<file path="config.mk">
export PLATFORM = asap7
export DESIGN_NAME = jtag_host
export DESIGN_NICKNAME = d
export VERILOG_FILES = /design/src/rtl/jtag_host.sv
export SDC_FILE = /design/constraint.sdc
export NUM_CORES = 1
export LEC_CHECK = 0
export BUFFER_PORTS_ARGS = -buffer_cell BUFx2_ASAP7_75t_R
export CORE_MARGIN = 1.5
export CORE_UTILIZATION = 50
export CORNER = TC
export CTS_CLUSTER_DIAMETER = 25
export DETAILED_ROUTE_END_ITERATION = 6
export PLACE_DENSITY = 0.68
export RECOVER_POWER = 25
export SYNTH_ARGS = -nofsm -noshare
export SYNTH_HDL_FRONTEND = slang
export SYNTH_SLANG_ARGS = --single-unit
</file>
<file path="constraint.sdc">
# times in ps, capacitances in fF
create_clock -name clk -period 700 [get_ports clk]
set_input_delay 105 -clock clk [delete_from_list [all_inputs] [get_ports clk]]
set_output_delay 105 -clock clk [all_outputs]
set_load 2 [all_outputs]
</file>
<file path="src/rtl/jtag_host.sv">
// jtag_host: JTAG initiator that walks the TAP through whole reset / IR / DR scans from a command port.
// TCK runs at CLK_DIV system clocks per half-period; TMS/TDI change only at the start of each low half.
module jtag_host #(
  parameter int CLK_DIV = 8
) (
  input  logic        clk,
  input  logic        rst,
  input  logic        cmd_valid,
  output logic        cmd_ready,
  input  logic [1:0]  cmd_op,
  input  logic [3:0]  cmd_len,
  input  logic [15:0] cmd_data,
  output logic        rsp_done,
  output logic [15:0] rsp_data,
  output logic        host_tck,
  output logic        host_tms,
  output logic        host_tdi,
  input  logic        host_tdo
);
  localparam logic [1:0] OP_RESET = 2'b00;
  localparam logic [1:0] OP_IR    = 2'b01;
  localparam logic [1:0] OP_DR    = 2'b10;
  localparam logic [1:0] OP_RSVD  = 2'b11;

  typedef enum logic [1:0] {IDLE, RUN, DONE} state_t;
  state_t state, stateNext;

  logic [1:0]  op;
  logic [4:0]  len;
  logic [15:0] data;
  logic [7:0]  divCnt;
  logic        highHalf;
  logic [4:0]  tick;
  logic [4:0]  numTicks, pre;
  logic [3:0]  shiftIdx;
  logic        isShift, lastCnt, lastTick;
  logic [1:0]  firstBits, nextBits;

  // {tms, tdi} for tick k of a scan of l bits; the TAP is assumed to start in Run-Test/Idle.
  function automatic logic [1:0] tickBits(input logic [1:0] o, input logic [4:0] l,
                                          input logic [4:0] k, input logic [15:0] d);
    logic [4:0] p;
    logic [3:0] s;
    logic       tms, tdi;
    p   = (o == OP_IR) ? 5'd4 : 5'd3;
    s   = 4'(k - p);
    tms = 1'b0;
    tdi = 1'b0;
    if (o == OP_RESET) tms = (k < 5'd5);
    else if (k < p) tms = (k == 5'd0) || (k == 5'd1 && o == OP_IR);
    else if (k < p + l) begin
      tms = (s == 4'(l - 5'd1));
      tdi = d[s];
    end else tms = (k == p + l);
    return {tms, tdi};
  endfunction

  always_comb begin
    pre      = (op == OP_IR) ? 5'd4 : 5'd3;
    shiftIdx = 4'(tick - pre);
    isShift  = (op == OP_IR || op == OP_DR) && (tick >= pre) && (tick < pre + len);
    case (op)
      OP_RESET: numTicks = 5'd6;
      OP_IR:    numTicks = len + 5'd6;
      OP_DR:    numTicks = len + 5'd5;
      default:  numTicks = 5'd0;
    endcase
    lastCnt   = (divCnt == 8'(CLK_DIV - 1));
    lastTick  = (tick == numTicks - 5'd1);
    firstBits = tickBits(cmd_op, {1'b0, cmd_len} + 5'd1, 5'd0, cmd_data);
    nextBits  = tickBits(op, len, tick + 5'd1, data);
  end

  always_ff @(posedge clk or posedge rst) begin
    if (rst) state <= IDLE;
    else     state <= stateNext;
  end

  always_comb begin
    stateNext = state;
    cmd_ready = 1'b0;
    rsp_done  = 1'b0;
    case (state)
      IDLE: begin
        cmd_ready = 1'b1;
        if (cmd_valid) stateNext = RUN;
      end
      RUN:  if (numTicks == 5'd0 || (lastCnt && highHalf && lastTick)) stateNext = DONE;
      DONE: begin
        rsp_done  = 1'b1;
        stateNext = IDLE;
      end
      default: stateNext = IDLE;
    endcase
  end

  always_ff @(posedge clk or posedge rst) begin
    if (rst) begin
      op       <= '0;
      len      <= '0;
      data     <= '0;
      divCnt   <= '0;
      highHalf <= 1'b0;
      tick     <= '0;
      rsp_data <= '0;
      host_tck <= 1'b0;
      host_tms <= 1'b1;
      host_tdi <= 1'b0;
    end else if (state == IDLE) begin
      if (cmd_valid) begin
        op       <= cmd_op;
        len      <= {1'b0, cmd_len} + 5'd1;
        data     <= cmd_data;
        divCnt   <= '0;
        highHalf <= 1'b0;
        tick     <= '0;
        rsp_data <= '0;
        if (cmd_op != OP_RSVD) {host_tms, host_tdi} <= firstBits;
      end
    end else if (state == RUN && numTicks != 5'd0) begin
      if (!lastCnt) divCnt <= divCnt + 8'd1;
      else begin
        divCnt   <= '0;
        highHalf <= !highHalf;
        if (!highHalf) begin
          // Rising TCK edge: host_tdo here is the value from the preceding cycle.
          host_tck <= 1'b1;
          if (isShift) rsp_data[shiftIdx] <= host_tdo;
        end else begin
          host_tck <= 1'b0;
          tick     <= tick + 5'd1;
          if (!lastTick) {host_tms, host_tdi} <= nextBits;
        end
      end
    end
  end
endmodule

</file>
=== Yosys cells after proc, flatten, opt, wreduce, memory -nomap -nowiden ===
Cells that the tools add are included.

* Add/subtract/negate cells: 13
* $lt $le $gt $ge: 11
* Equal/unequal tests: 17
* Mux-type cells: 61
* Bitwise logic cells: 1
* Reduce and logical (&&, ||, !) cells: 30

{| class="wikitable"
|+ Operator list
! kind !! count
|-
| 2-to-1 mux 16 bit || 6
|-
| 2-to-1 mux 1 bit || 36
|-
| 2-to-1 mux 8 bit || 4
|-
| 2-to-1 mux 5 bit || 5
|-
| bitwise mux 16 bit || 1
|-
| logical NOT 5 bit || 3
|-
| < comparator 4 x 5 -> 1 bit (second input constant) || 3
|-
| one-hot mux 5 bit (3 select lines) || 1
|-
| adder 3 x 5 -> 5 bit || 2
|-
| adder 5 x 3 -> 5 bit (second input constant) || 2
|-
| == test 5 bit || 2
|-
| < comparator 5 bit || 2
|-
| adder 8 x 1 -> 8 bit (second input constant) || 1
|-
| binary-select mux 1 bit (select 4 bit) || 2
|-
| == test 4 bit || 2
|-
| == test 8 x 3 -> 1 bit (second input constant) || 1
|-
| nonzero test 2 bit || 4
|-
| subtractor 4 x 1 -> 4 bit (second input constant) || 2
|-
| logical AND 1 bit || 7
|-
| == test 2 x 1 -> 1 bit (second input constant) || 3
|-
| logical NOT 2 bit || 3
|-
| 2-to-1 mux 3 bit || 2
|-
| != test 2 x 1 -> 1 bit (second input constant) || 3
|-
| != test 2 bit (second input constant) || 3
|-
| 26 further kinds || 33
|}

* Bits in registers: 58
* Input port bits: 26
* Logic and storage cells: 144

=== Longest topological paths before layout ===
Gate-level depths: netlist (run 1).

* Depth in word-level cells: 13
* Depth in mapped cells: 11
* Depth with buffers taken out: 8

=== Worst setup path before layout (run 1) ===
No wires, ideal clock.

* Path type: reg2reg
* Start: register len[0]
* End: register divCnt[7]
* Arrival time: 341.7 ps
* Required time: 681.4 ps
* Slack: 339.7 ps
* Cell stages (with the launch flop): 10
* Buffers on the path: 1
* Clock period less this slack: 360.3 ps
* Path through: DFFASRHQNx1 BUFx6f OAI21x1 AND5x1 AO21x2 OA31x2 NOR2x2 OR5x1 XOR2x2 AND2x4

* Longest elaborated chain between the ends: 6
* Elaborated cells between the ends (all ways): 7
* Those cells by class: add/sub (2); mux (1); reduce/logical (4)

{| class="wikitable"
|+ Ends and longest elaborated chain
! what !! RTL line !! text
|-
| start, declared || 29 || <nowiki>logic [4:0] len;</nowiki>
|-
| start signal, assigned || 112 || <nowiki>len <= {1'b0, cmd_len} + 5'd1;</nowiki>
|-
| adder 5 x 3 -> 5 bit (on tied branches) || 65, 64 ||
|-
| one-hot mux 5 bit (3 select lines) (*) || 62 || <nowiki>case (op)</nowiki>
|-
| nonzero test 5 bit (*) || 120 || <nowiki>end else if (state == RUN && numTicks != 5'd0) begin</nowiki>
|-
| logical AND 1 bit (*) || 120 ||
|-
| nonzero test 2 bit (no source line) (*) || n/a ||
|-
| AND reduction 2 bit (no source line) (*) || n/a ||
|-
| end signal, assigned || 121 || <nowiki>if (!lastCnt) divCnt <= divCnt + 8'd1;</nowiki>
|-
| end, declared || 31 || <nowiki>logic [7:0] divCnt;</nowiki>
|}

Every way passes the cells marked *; elsewhere a longest branch is shown, timed or not.
A chain may end at the register's enable or synchronous reset.

=== Worst setup path after layout (run 1) ===
* Start: register tick[0]
* End: register host_tdi

* Longest elaborated chain between the ends: 12
* Elaborated cells between the ends (all ways): 17
* Those cells by class: add/sub (2); order compare (2); eq/ne (2); mux (10); reduce/logical (1)

{| class="wikitable"
|+ Ends and longest elaborated chain
! what !! RTL line !! text
|-
| start, declared || 33 || <nowiki>logic [4:0] tick;</nowiki>
|-
| start signal, assigned || 131 || <nowiki>tick <= tick + 5'd1;</nowiki>
|-
| adder 5 x 1 -> 5 bit || 71 || <nowiki>nextBits = tickBits(op, len, tick + 5'd1, data);</nowiki>
|-
| subtractor 4 x 3 -> 4 bit || 46 || <nowiki>s = 4'(k - p);</nowiki>
|-
| binary-select mux 1 bit (select 4 bit) || 53 || <nowiki>tdi = d[s];</nowiki>
|-
| 2-to-1 mux 1 bit (implied by the code) || 53 ||
|-
| 2-to-1 mux 1 bit || 51 || <nowiki>else if (k < p + l) begin</nowiki>
|-
| 2-to-1 mux 1 bit || 50 || <nowiki>else if (k < p) tms = (k == 5'd0) || (k == 5'd1 && o == OP_IR);</nowiki>
|-
| 2-to-1 mux 1 bit || 49 || <nowiki>if (o == OP_RESET) tms = (k < 5'd5);</nowiki>
|-
| 2-to-1 mux 1 bit || 132 || <nowiki>if (!lastTick) {host_tms, host_tdi} <= nextBits;</nowiki>
|-
| 2-to-1 mux 1 bit || 125 || <nowiki>if (!highHalf) begin</nowiki>
|-
| 2-to-1 mux 1 bit || 121 ||
|-
| 2-to-1 mux 1 bit || 120 ||
|-
| 2-to-1 mux 1 bit || 109 || <nowiki>end else if (state == IDLE) begin</nowiki>
|-
| end signal, assigned || 118 || <nowiki>if (cmd_op != OP_RSVD) {host_tms, host_tdi} <= firstBits;</nowiki>
|-
| end signal, assigned || 132 ||
|-
| end, declared || 17 || <nowiki>output logic host_tdi,</nowiki>
|}

Several ways; a longest one is shown, not always the timed one. The select of a mux whose other input is x is not followed.

==> impl_metrics.tcl, run 1 <==
set metrics [dict create \
    path_delay_family "compound AO/OA/AOI/OAI gates" \
    drt_iter0_drc 110 \
    tritoncts "done" \
    critPathSlowestCell "DFFASRHQNx1" \
    num-nets-final 601 \
    core_area_um2 132 \
    worstReg2RegStart "tick[0]$_DFFE_PP0P_" \
    synth_top_area_share_pct 32.2 \
    grt_max_degree 31 \
    clk_latency_ps 63 \
    p_seq_share_pct 41.0 \
    cts_hold_buf 0 \
    power_density_mw_per_mm2 2030 \
    cp_max_fo 18 \
    ys_seq_elements 58 \
    synth-main-ff-cell "DFFASRHQNx1" \
    placement.io_buffers 46 \
    grt_use_total_pct 8.37 \
    start_util_pct 51.6 \
    synth_area_leaders "DFFASRHQNx1 32%, OA21x2 6.0%, AOI211x1 5.4%, XNOR2x2 5.2%, AO21x1 4.7%" \
    row_count 42 \
    root_buffer "BUFx4" \
    tightest_slew_ps 260 \
    endpoint_kind "flop" \
    placed_cell_area_um2 73.4 \
    multi_input_area_um2 40.8 \
    grt_pass1_vias 4506 \
    clkPwrFrac_pct 53.7 \
    layout_setup_ws_ps 234 \
    fin_crit_sh_pct 66.6 \
    drt.antenna.violating_nets 0 \
    ys_warn_count 1 \
    place.gp.congestion 0.570 \
    comb_power_share_pct 5.3 \
    maxCapViolCount 0 \
    p_leak_uw 0.0685 \
    async_reset_ff_share_pct 100 \
    area_delta_synth_final_pct 10.2 \
    synthCells 494 \
    finalSetupTns_ps 0 \
    hold_start "host_tdi$_DFFE_PP0P_" \
    wl_per_cell_um 2.22 \
    whs_endpoint "host_tdi$_DFFE_PP0P_" \
    htreeDepth 3 \
    post-place-ws_ps 233 \
    hpwl_um 1080 \
    synth_commonest_cells "58 x DFFASRHQNx1, 44 x INVx1, 40 x OA21x2" \
    r2r_cells 8 \
    switchingPower_uw 45.8 \
    top_level_ports 47 \
    swShare_pct 30.0 \
    fillCellCount 720 \
    critical_path_class "reg2reg" \
    crit_buf_inv 1 \
    drcViolationCount 0 \
    holdWs_ps 57.2 \
    drt_wl_total_um 1480 \
    hold_viol 0 \
    route.vias.total 5071 \
    max_stage_delay_ps 133 \
    wl_m4_um 135 \
    ctsResizeCount 0 \
    grt_pass1_wl_um 2310 \
    stdcell_area_um2 75.2 \
    cts_setup_buffers 0 \
    slew_headroom_pct 18.9 \
    start_kind "flop" \
    layout-drive-gt1-share_pct 36.9 \
    hp-class "reg2reg" \
    regArea_um2 22.0 \
    post-route-min-period_ps 466 \
    r2r-end "host_tdi$_DFFE_PP0P_" \
    syn_area_per_cell_um2 0.138 \
    clock_skew_ps 3.79 \
    drv_slew 0 \
    dr.pass1.iters 3 \
    num_antenna_cells 0 \
    wl_m3_um 729 \
    cts_buffer_depth 2 \
    wl_m2_um 579 \
    cp.arrival_ps 511 \
    r2r_slack_ps 234 \
    setup_violations 0 \
    dieWidth_um 14.7 \
    hold_depth 1 \
    yosys.area.top_type "DFFASRHQNx1" \
    path_cells "INVx1, AO21x1, OA211x2, OA31x2, OA211x2, AO31x2, OR5x1, OAI22x1" \
    crit_required_ps 745 \
    ys_seq_area_share_pct 32.2 \
    numCtsBuffers 9 \
    rsz0062_at_grt "no" \
    crit_top_cell "OA211x2" \
    cts.sinks 58 \
    syn_area_um2 68.2 \
    fp.dieH_um 14.7 \
    yosysMostFrequentCell "DFFASRHQNx1" \
    fmax_mhz 2150 \
    routed_via_density 7.64 \
    peakVddDrop_mv 1.26 \
    clk_pin_slew_ps 22 \
    status "completed" \
    grt_overflow 0 \
    ys_types 46 \
    dieArea_um2 215 \
    internal_power_uw 107 \
]
==> per-layer routing <==
metal / up-vias / GRT usage (%) / share of wire (%)
M1: 1877 / - / -
M2: 2901 / 20.0 / 39
M3: 264 / 16.3 / 49
M4: 29 / 2.11 / 9.1
M5: 0 / 2.34 / 2.2
M6: 0 / 0 / 0
M7: - / 0 / 0
==> metrics by stage <==
stage | util, % | std cells | total power (uW)
floorplan | - | 551 | 69.4
global placement | 55.5 | 648 | 72.7
detailed placement | 55.5 | 648 | 72.8
CTS | 56.9 | 664 | 154
global route | 56.8 | 664 | 158
finish | 56.8 | 664 | 153
==> flip-flops by register name, summed over array words and instances, names as in the netlist <==
signal	cells
data	16
rsp_data	16
divCnt	8
len	5
tick	5
op	2
state	2
highHalf	1
host_tck	1
host_tdi	1
host_tms	1
==> cell usage in the layout, fill, tap and decap left out, drive strengths merged, types with 4 or more instances in the layout <==
cell,synthesis,layout
XNOR2,24,24
AO21,39,39
INV,47,50
OR3,14,14
OR4,6,6
NAND2,35,35
OR2,16,16
AND2,24,24
AO31,5,5
TIEHI,1,58
AND5,7,7
AO221,18,18
OA21,40,40
AOI211,21,21
AND3,26,26
AOI21,4,4
OAI22,4,4
BUF,35,61
OAI21,9,9
NOR2,11,11
AO32,4,4
OA211,13,13
OA31,5,5
AND4,8,8
DFFASRHQN,58,58
==> worst reg2reg max path, stage by stage (launching register included) <==
cell         delay [ps]
DFFASRHQNx1         133
INVx1                87
AO21x1               39
OA211x2              36
OA31x2               27
OA211x2              39
AO31x2               24
OR5x1                45
OAI22x1              18
==> cell type report <==
| cell class | instances | area share [%] |
|---|---|---|
| well taps | 84 | 3.26 |
| tie cells | 58 | 3.37 |
| inverters | 47 | 2.87 |
| clock buffers | 13 | 2.06 |
| multi-input cells | 353 | 54.2 |
| clock inverters | 3 | 0.330 |
| flip-flops and latches | 58 | 29.2 |
| repair buffers | 48 | 4.67 |
==> worst max path at each step <==
stage	endpoint	cells past startpoint	slack (ps)	from
floorplan	divCnt[7]$_DFFE_PP0P_	9	340	len[0]$_DFFE_PP0P_
global placement	host_tdi$_DFFE_PP0P_	8	235	tick[0]$_DFFE_PP0P_
detailed placement	host_tdi$_DFFE_PP0P_	8	233	tick[2]$_DFFE_PP0P_
CTS	host_tdi$_DFFE_PP0P_	8	238	tick[2]$_DFFE_PP0P_
global route	op[1]$_DFFE_PP0P_	5	221	state[1]$_DFFE_PP0P_
finish	host_tdi$_DFFE_PP0P_	8	234	tick[0]$_DFFE_PP0P_
==> power groups by stage <==
| stage | logic, uW | registers [uW] | clock network, uW |
|---|---|---|---|
| 2_1_floorplan | 4.65 | 64.8 | 0 |
| 3_3_place_gp | 8.04 | 64.7 | 0 |
| 3_5_place_dp | 8.15 | 64.7 | 0 |
| 4_1_cts | 8.14 | 62.7 | 83.3 |
| 5_1_grt | 8.74 | 62.7 | 86.9 |
| 6_report | 8.14 | 62.7 | 82.1 |
==> cell families (layout without fill, tap and decap cells) <==
kind of cell             Yosys count  in the layout  synth area share [%]
other                              1             58                0.0641
adder cells (fa/ha/maj)            2              2                 0.385
flip-flops                        58             58                  32.2
AO/OA/AOI/OAI                    171            171                  31.9
AND/OR/NAND/NOR                  153            153                  21.1
XOR/XNOR                          27             27                  6.39
buffers and inverters             82            111                  7.95
(Power assumes the default switching activity.)
==> run 2, diff against run 1 <==
==> constraint.sdc (replaced) <==
# times in ps, capacitances in fF
create_clock -name clk -period 470 [get_ports clk]
set_input_delay 70.5 -clock clk [delete_from_list [all_inputs] [get_ports clk]]
set_output_delay 70.5 -clock clk [all_outputs]
set_load 2 [all_outputs]
==> impl_metrics.tcl, run 2 (synthesized netlist as in run 1, its figures left out) <==
set metrics [dict create \
    tightest_slew_ps 375 \
    wl_per_cell_um 2.16 \
    drv_slew 44 \
    post-place-ws_ps 43.9 \
    layout-drive-gt1-share_pct 38.3 \
    num-nets-final 615 \
    area_delta_synth_final_pct 12.1 \
    rsz0062_at_grt "no" \
    route.vias.total 5035 \
    clock_skew_ps 4.10 \
    hold_viol 0 \
    layout_common_cells "58 x DFFASRHQNx1, 58 x TIEHIx1, 46 x BUFx2, 44 x INVx1, 40 x OA21x2" \
    routed_via_density 7.44 \
    start_util_pct 51.6 \
    crit_buf_inv 1 \
    numCtsBuffers 9 \
    dp.cells 662 \
    layout_setup_ws_ps 37.1 \
    placement.io_buffers 46 \
    core_area_um2 132 \
    max_stage_delay_ps 101 \
    drcViolationCount 0 \
    top_level_ports 47 \
    drt_iter0_drc 175 \
    hp-class "in2reg" \
    wl_m2_um 565 \
    top_regs "data: 16 flops, rsp_data: 16 flops, divCnt: 8 flops" \
    stdcell_area_um2 76.5 \
    cts_setup_buffers 0 \
    ctsResizeCount 0 \
    finalSetupTns_ps 0 \
    root_buffer "BUFx4" \
    row_count 42 \
    setup_violations 0 \
    grt_pass1_vias 4764 \
    endpoint_kind "flop" \
    maxCapViolCount 0 \
    violations "max-slew violations" \
    path_delay_family "compound AO/OA/AOI/OAI gates" \
    drt.antenna.violating_nets 0 \
    clk_pin_slew_ps 22 \
    fp.dieH_um 14.7 \
    wl_m3_um 737 \
    grt_overflow 0 \
    path_cells "INVx1, AO21x1, OA31x2, OA31x2, NOR2x2, OR5x1, XOR2x2, AND2x4" \
    cts_buffer_depth 2 \
    hpwl_um 1100 \
    start_kind "flop" \
    fin_cells 677 \
    cp.arrival_ps 480 \
    fmax_mhz 2310 \
    placed_cell_area_um2 74.7 \
    clk_latency_ps 63 \
    dieWidth_um 14.7 \
    peakVddDrop_mv 1.70 \
    post-route-min-period_ps 433 \
    htreeDepth 3 \
    cts_hold_buf 0 \
    tritoncts "done" \
    dr.pass1.iters 4 \
    critPathSlowestCell "DFFASRHQNx1" \
    grt_max_degree 44 \
    power_density_mw_per_mm2 2960 \
    num_antenna_cells 0 \
    grt_pass1_wl_um 2340 \
    dieArea_um2 215 \
    cts.sinks 58 \
    drt_wl_total_um 1460 \
    wl_m4_um 121 \
    holdWs_ps 28.1 \
    grt_use_total_pct 8.45 \
    place.gp.congestion 0.574 \
    cp_max_fo 13 \
    crit_top_cell "OA31x2" \
    status "finished with violations" \
    fin_crit_sh_pct 92.1 \
    crit_required_ps 517 \
    slew_headroom_pct -17.3 \
    critical_path_class "reg2reg" \
    p_leak_uw 0.0716 \
]
==> run 2: changes by cell type in the layout (fill, tap and decap cells not counted), sizes merged <==
cell and delta:
BUF +13
==> run 2: layout make-up <==
cell class              instances  area (um2)
clock buffers                  12        1.53
clock inverters                 3       0.233
fillers                       757        55.8
inverters                      47        2.16
multi-input cells             353        40.8
flip-flops and latches         58        22.0
well taps                      84        2.45
tie cells                      58        2.54
repair buffers                 62        4.81
==> run 2: report_power, final <==
group,leakage [uW],switching (uW),internal (uW)
clock,0.00225,57.0,63.6
sequential,0.00943,0,93.5
combinational,0.0600,8.24,3.77
==> run 2: routing by layer <==
layer / share of wire [%] / track usage (%)
M7: 0 / 0
M6: 0 / 0
M4: 8.3 / 1.98
M5: 2.6 / 2.34
M3: 50 / 17.4
M2: 39 / 19.2
==> run 2: per-stage QoR <==
stage / total power (uW) / util, %
2_1_floorplan: 103 / -
3_3_place_gp: 108 / 56.5
3_5_place_dp: 108 / 56.5
4_1_cts: 228 / 57.8
5_1_grt: 234 / 57.8
6_report: 226 / 57.8
==> run 2: path summary, 6_finish.rpt <==
check	startpoint	endpoint	slack, ps	cells past startpoint
setup / recovery	len[0]$_DFFE_PP0P_	divCnt[7]$_DFFE_PP0P_	37	8
min in group asynchronous	rst	divCnt[2]$_DFFE_PP0P_	104	2
hold reg to reg	host_tdi$_DFFE_PP0P_	host_tdi$_DFFE_PP0P_	59	1
setup reg to reg	len[0]$_DFFE_PP0P_	divCnt[7]$_DFFE_PP0P_	37	8
hold / removal	cmd_data[4]	data[4]$_DFFE_PP0P_	28	2
max in group asynchronous	rst	rsp_data[4]$_DFFE_PP0P_	226	3
==> run 3, diff against run 2 <==
--- a/config.mk
+++ b/config.mk
@@ -6,9 +6,10 @@
 export NUM_CORES = 1
 export LEC_CHECK = 0
 export BUFFER_PORTS_ARGS = -buffer_cell BUFx2_ASAP7_75t_R
-export CORE_MARGIN = 1.5
+export CORE_MARGIN = 1
 export CORE_UTILIZATION = 50
 export CORNER = TC
+export CTS_BUF_LIST = BUFx8_ASAP7_75t_R
 export CTS_CLUSTER_DIAMETER = 25
 export DETAILED_ROUTE_END_ITERATION = 6
 export PLACE_DENSITY = 0.68
==> impl_metrics.tcl, run 3 (synthesized netlist as in run 1, its figures left out) <==
set metrics [dict create \
    status "completed" \
    cp.arrival_ps 468 \
    dieArea_um2 187 \
    cp_max_fo 13 \
    cts_setup_buffers 0 \
    grt_max_degree 31 \
    hp-class "in2reg" \
    top_regs "data: 16 flops, rsp_data: 16 flops, divCnt: 8 flops" \
    critPathSlowestCell "DFFASRHQNx1" \
    rsz0062_at_grt "no" \
    dp.cells 663 \
    grt_pass1_wl_um 2270 \
    dieWidth_um 13.7 \
    tightest_slew_ps 243 \
    grt_overflow 0 \
    route.vias.total 5159 \
    worstReg2RegStart "len[0]$_DFFE_PP0P_" \
    max_stage_delay_ps 99 \
    crit_top_cell "OA31x2" \
    maxCapViolCount 0 \
    cts.sinks 58 \
    stdcell_area_um2 76.7 \
    layout_setup_ws_ps 37.6 \
    wl_per_cell_um 2.13 \
    grt_pass1_vias 4620 \
    root_buffer "BUFx8" \
    drv_slew 0 \
    area_delta_synth_final_pct 12.4 \
    path_cells "INVx1, AO21x1, OA31x2, OA31x2, NOR2x2, OR5x1, XOR2x2, AND2x4" \
    crit_path_start "len[0]$_DFFE_PP0P_" \
    endpoint_kind "flop" \
    row_count 42 \
    cts_buffer_depth 2 \
    placement.io_buffers 46 \
    fp.dieH_um 13.7 \
    top_level_ports 47 \
    crit_required_ps 505 \
    regArea_um2 22.0 \
    path_delay_family "compound AO/OA/AOI/OAI gates" \
    core_area_um2 132 \
    r2r_slack_ps 38 \
    r2r-end "divCnt[7]$_DFFE_PP0P_" \
    fin_cells 678 \
    hold_viol 0 \
    fillCellCount 729 \
    grt_use_total_pct 9.64 \
    tritoncts "done" \
    cts_hold_buf 0 \
    place.gp.congestion 0.583 \
    num_antenna_cells 0 \
    routed_via_density 7.61 \
    fin_crit_sh_pct 92.0 \
    drt.antenna.violating_nets 0 \
    slew_headroom_pct 23.9 \
    layout_common_cells "58 x DFFASRHQNx1, 58 x TIEHIx1, 47 x BUFx2, 44 x INVx1, 40 x OA21x2" \
    clk_pin_slew_ps 14 \
    clock_skew_ps 3.25 \
    crit_path_end "divCnt[7]$_DFFE_PP0P_" \
    path_depth 8 \
    finalSetupTns_ps 0 \
    numCtsBuffers 9 \
    setup_violations 0 \
    post-place-ws_ps 45.4 \
    layout-drive-gt1-share_pct 38.4 \
    clk_latency_ps 53 \
    drt_wl_total_um 1440 \
    num-nets-final 616 \
    crit_buf_inv 1 \
    r2r_cells 8 \
    placed_cell_area_um2 74.7 \
    peakVddDrop_mv 1.61 \
    drt_iter0_drc 177 \
    hpwl_um 1070 \
    critical_path_class "reg2reg" \
    p_leak_uw 0.0719 \
    htreeDepth 3 \
    ctsResizeCount 0 \
    drcViolationCount 0 \
    power_density_mw_per_mm2 3060 \
    post-route-min-period_ps 432 \
    fmax_mhz 2310 \
    dr.pass1.iters 3 \
    start_kind "flop" \
    start_util_pct 51.8 \
    multi_input_area_um2 40.8 \
]
[run 3: changes by cell type in the layout (fill, tap and decap cells not counted)]
| cell | change |
|---|---|
| BUFx8 | +9 |
| INVx2 | +4 |
| INVx3 | -2 |
| BUFx2 | +1 |
| BUFx4 | -9 |
| BUFx6f | -1 |
| BUFx10 | -3 |
| INVx4 | +1 |
| BUFx3 | +1 |
[run 3: area by class of cell]
class	instances	share of cell area, %
well taps	84	3.19
inverters	47	2.81
clock inverters	6	0.532
multi-input cells	353	53.1
repair buffers	63	6.29
clock buffers	9	2.05
flip-flops and latches	58	28.7
tie cells	58	3.31
[run 3: per-stage QoR]
| step | hold WS, ps | util (%) | total power [uW] |
|---|---|---|---|
| after floorplan | 55.1 | - | 103 |
| after global placement | 58.1 | 56.8 | 108 |
| after detailed placement | 60.3 | 56.8 | 108 |
| after CTS | 38.4 | 58.3 | 235 |
| after global routing | 37.6 | 58.3 | 241 |
| final | 39.9 | 58.3 | 235 |
[run 3: per-layer routing]
| metal | part of all wire [%] | wire (um) | global-route usage [%] |
|---|---|---|---|
| M2 | 39 | 558 | 22.4 |
| M3 | 50 | 719 | 19.6 |
| M4 | 8.7 | 125 | 2.26 |
| M5 | 2.8 | 40 | 2.77 |
| M6 | 0 | 0 | 0 |
| M7 | 0 | 0 | 0 |
[run 3: worst min-delay path by stage]
stage / start / end / cells after the start
after floorplan: host_tdi$_DFFE_PP0P_ / host_tdi$_DFFE_PP0P_ / 1
after global placement: host_tdi$_DFFE_PP0P_ / host_tdi$_DFFE_PP0P_ / 1
after detailed placement: host_tdi$_DFFE_PP0P_ / host_tdi$_DFFE_PP0P_ / 1
after CTS: cmd_data[13] / data[13]$_DFFE_PP0P_ / 2
after global routing: cmd_data[2] / data[2]$_DFFE_PP0P_ / 2
final: cmd_data[2] / data[2]$_DFFE_PP0P_ / 2
[run 3: where the power goes]
| part | internal [uW] | total [uW] | switching [uW] |
|---|---|---|---|
| logic | 3.70 | 11.9 | 8.15 |
| registers | 94.1 | 94.1 | 0 |
| clock network | 68.8 | 129 | 59.7 |
| total | 167 | 235 | 67.8 |
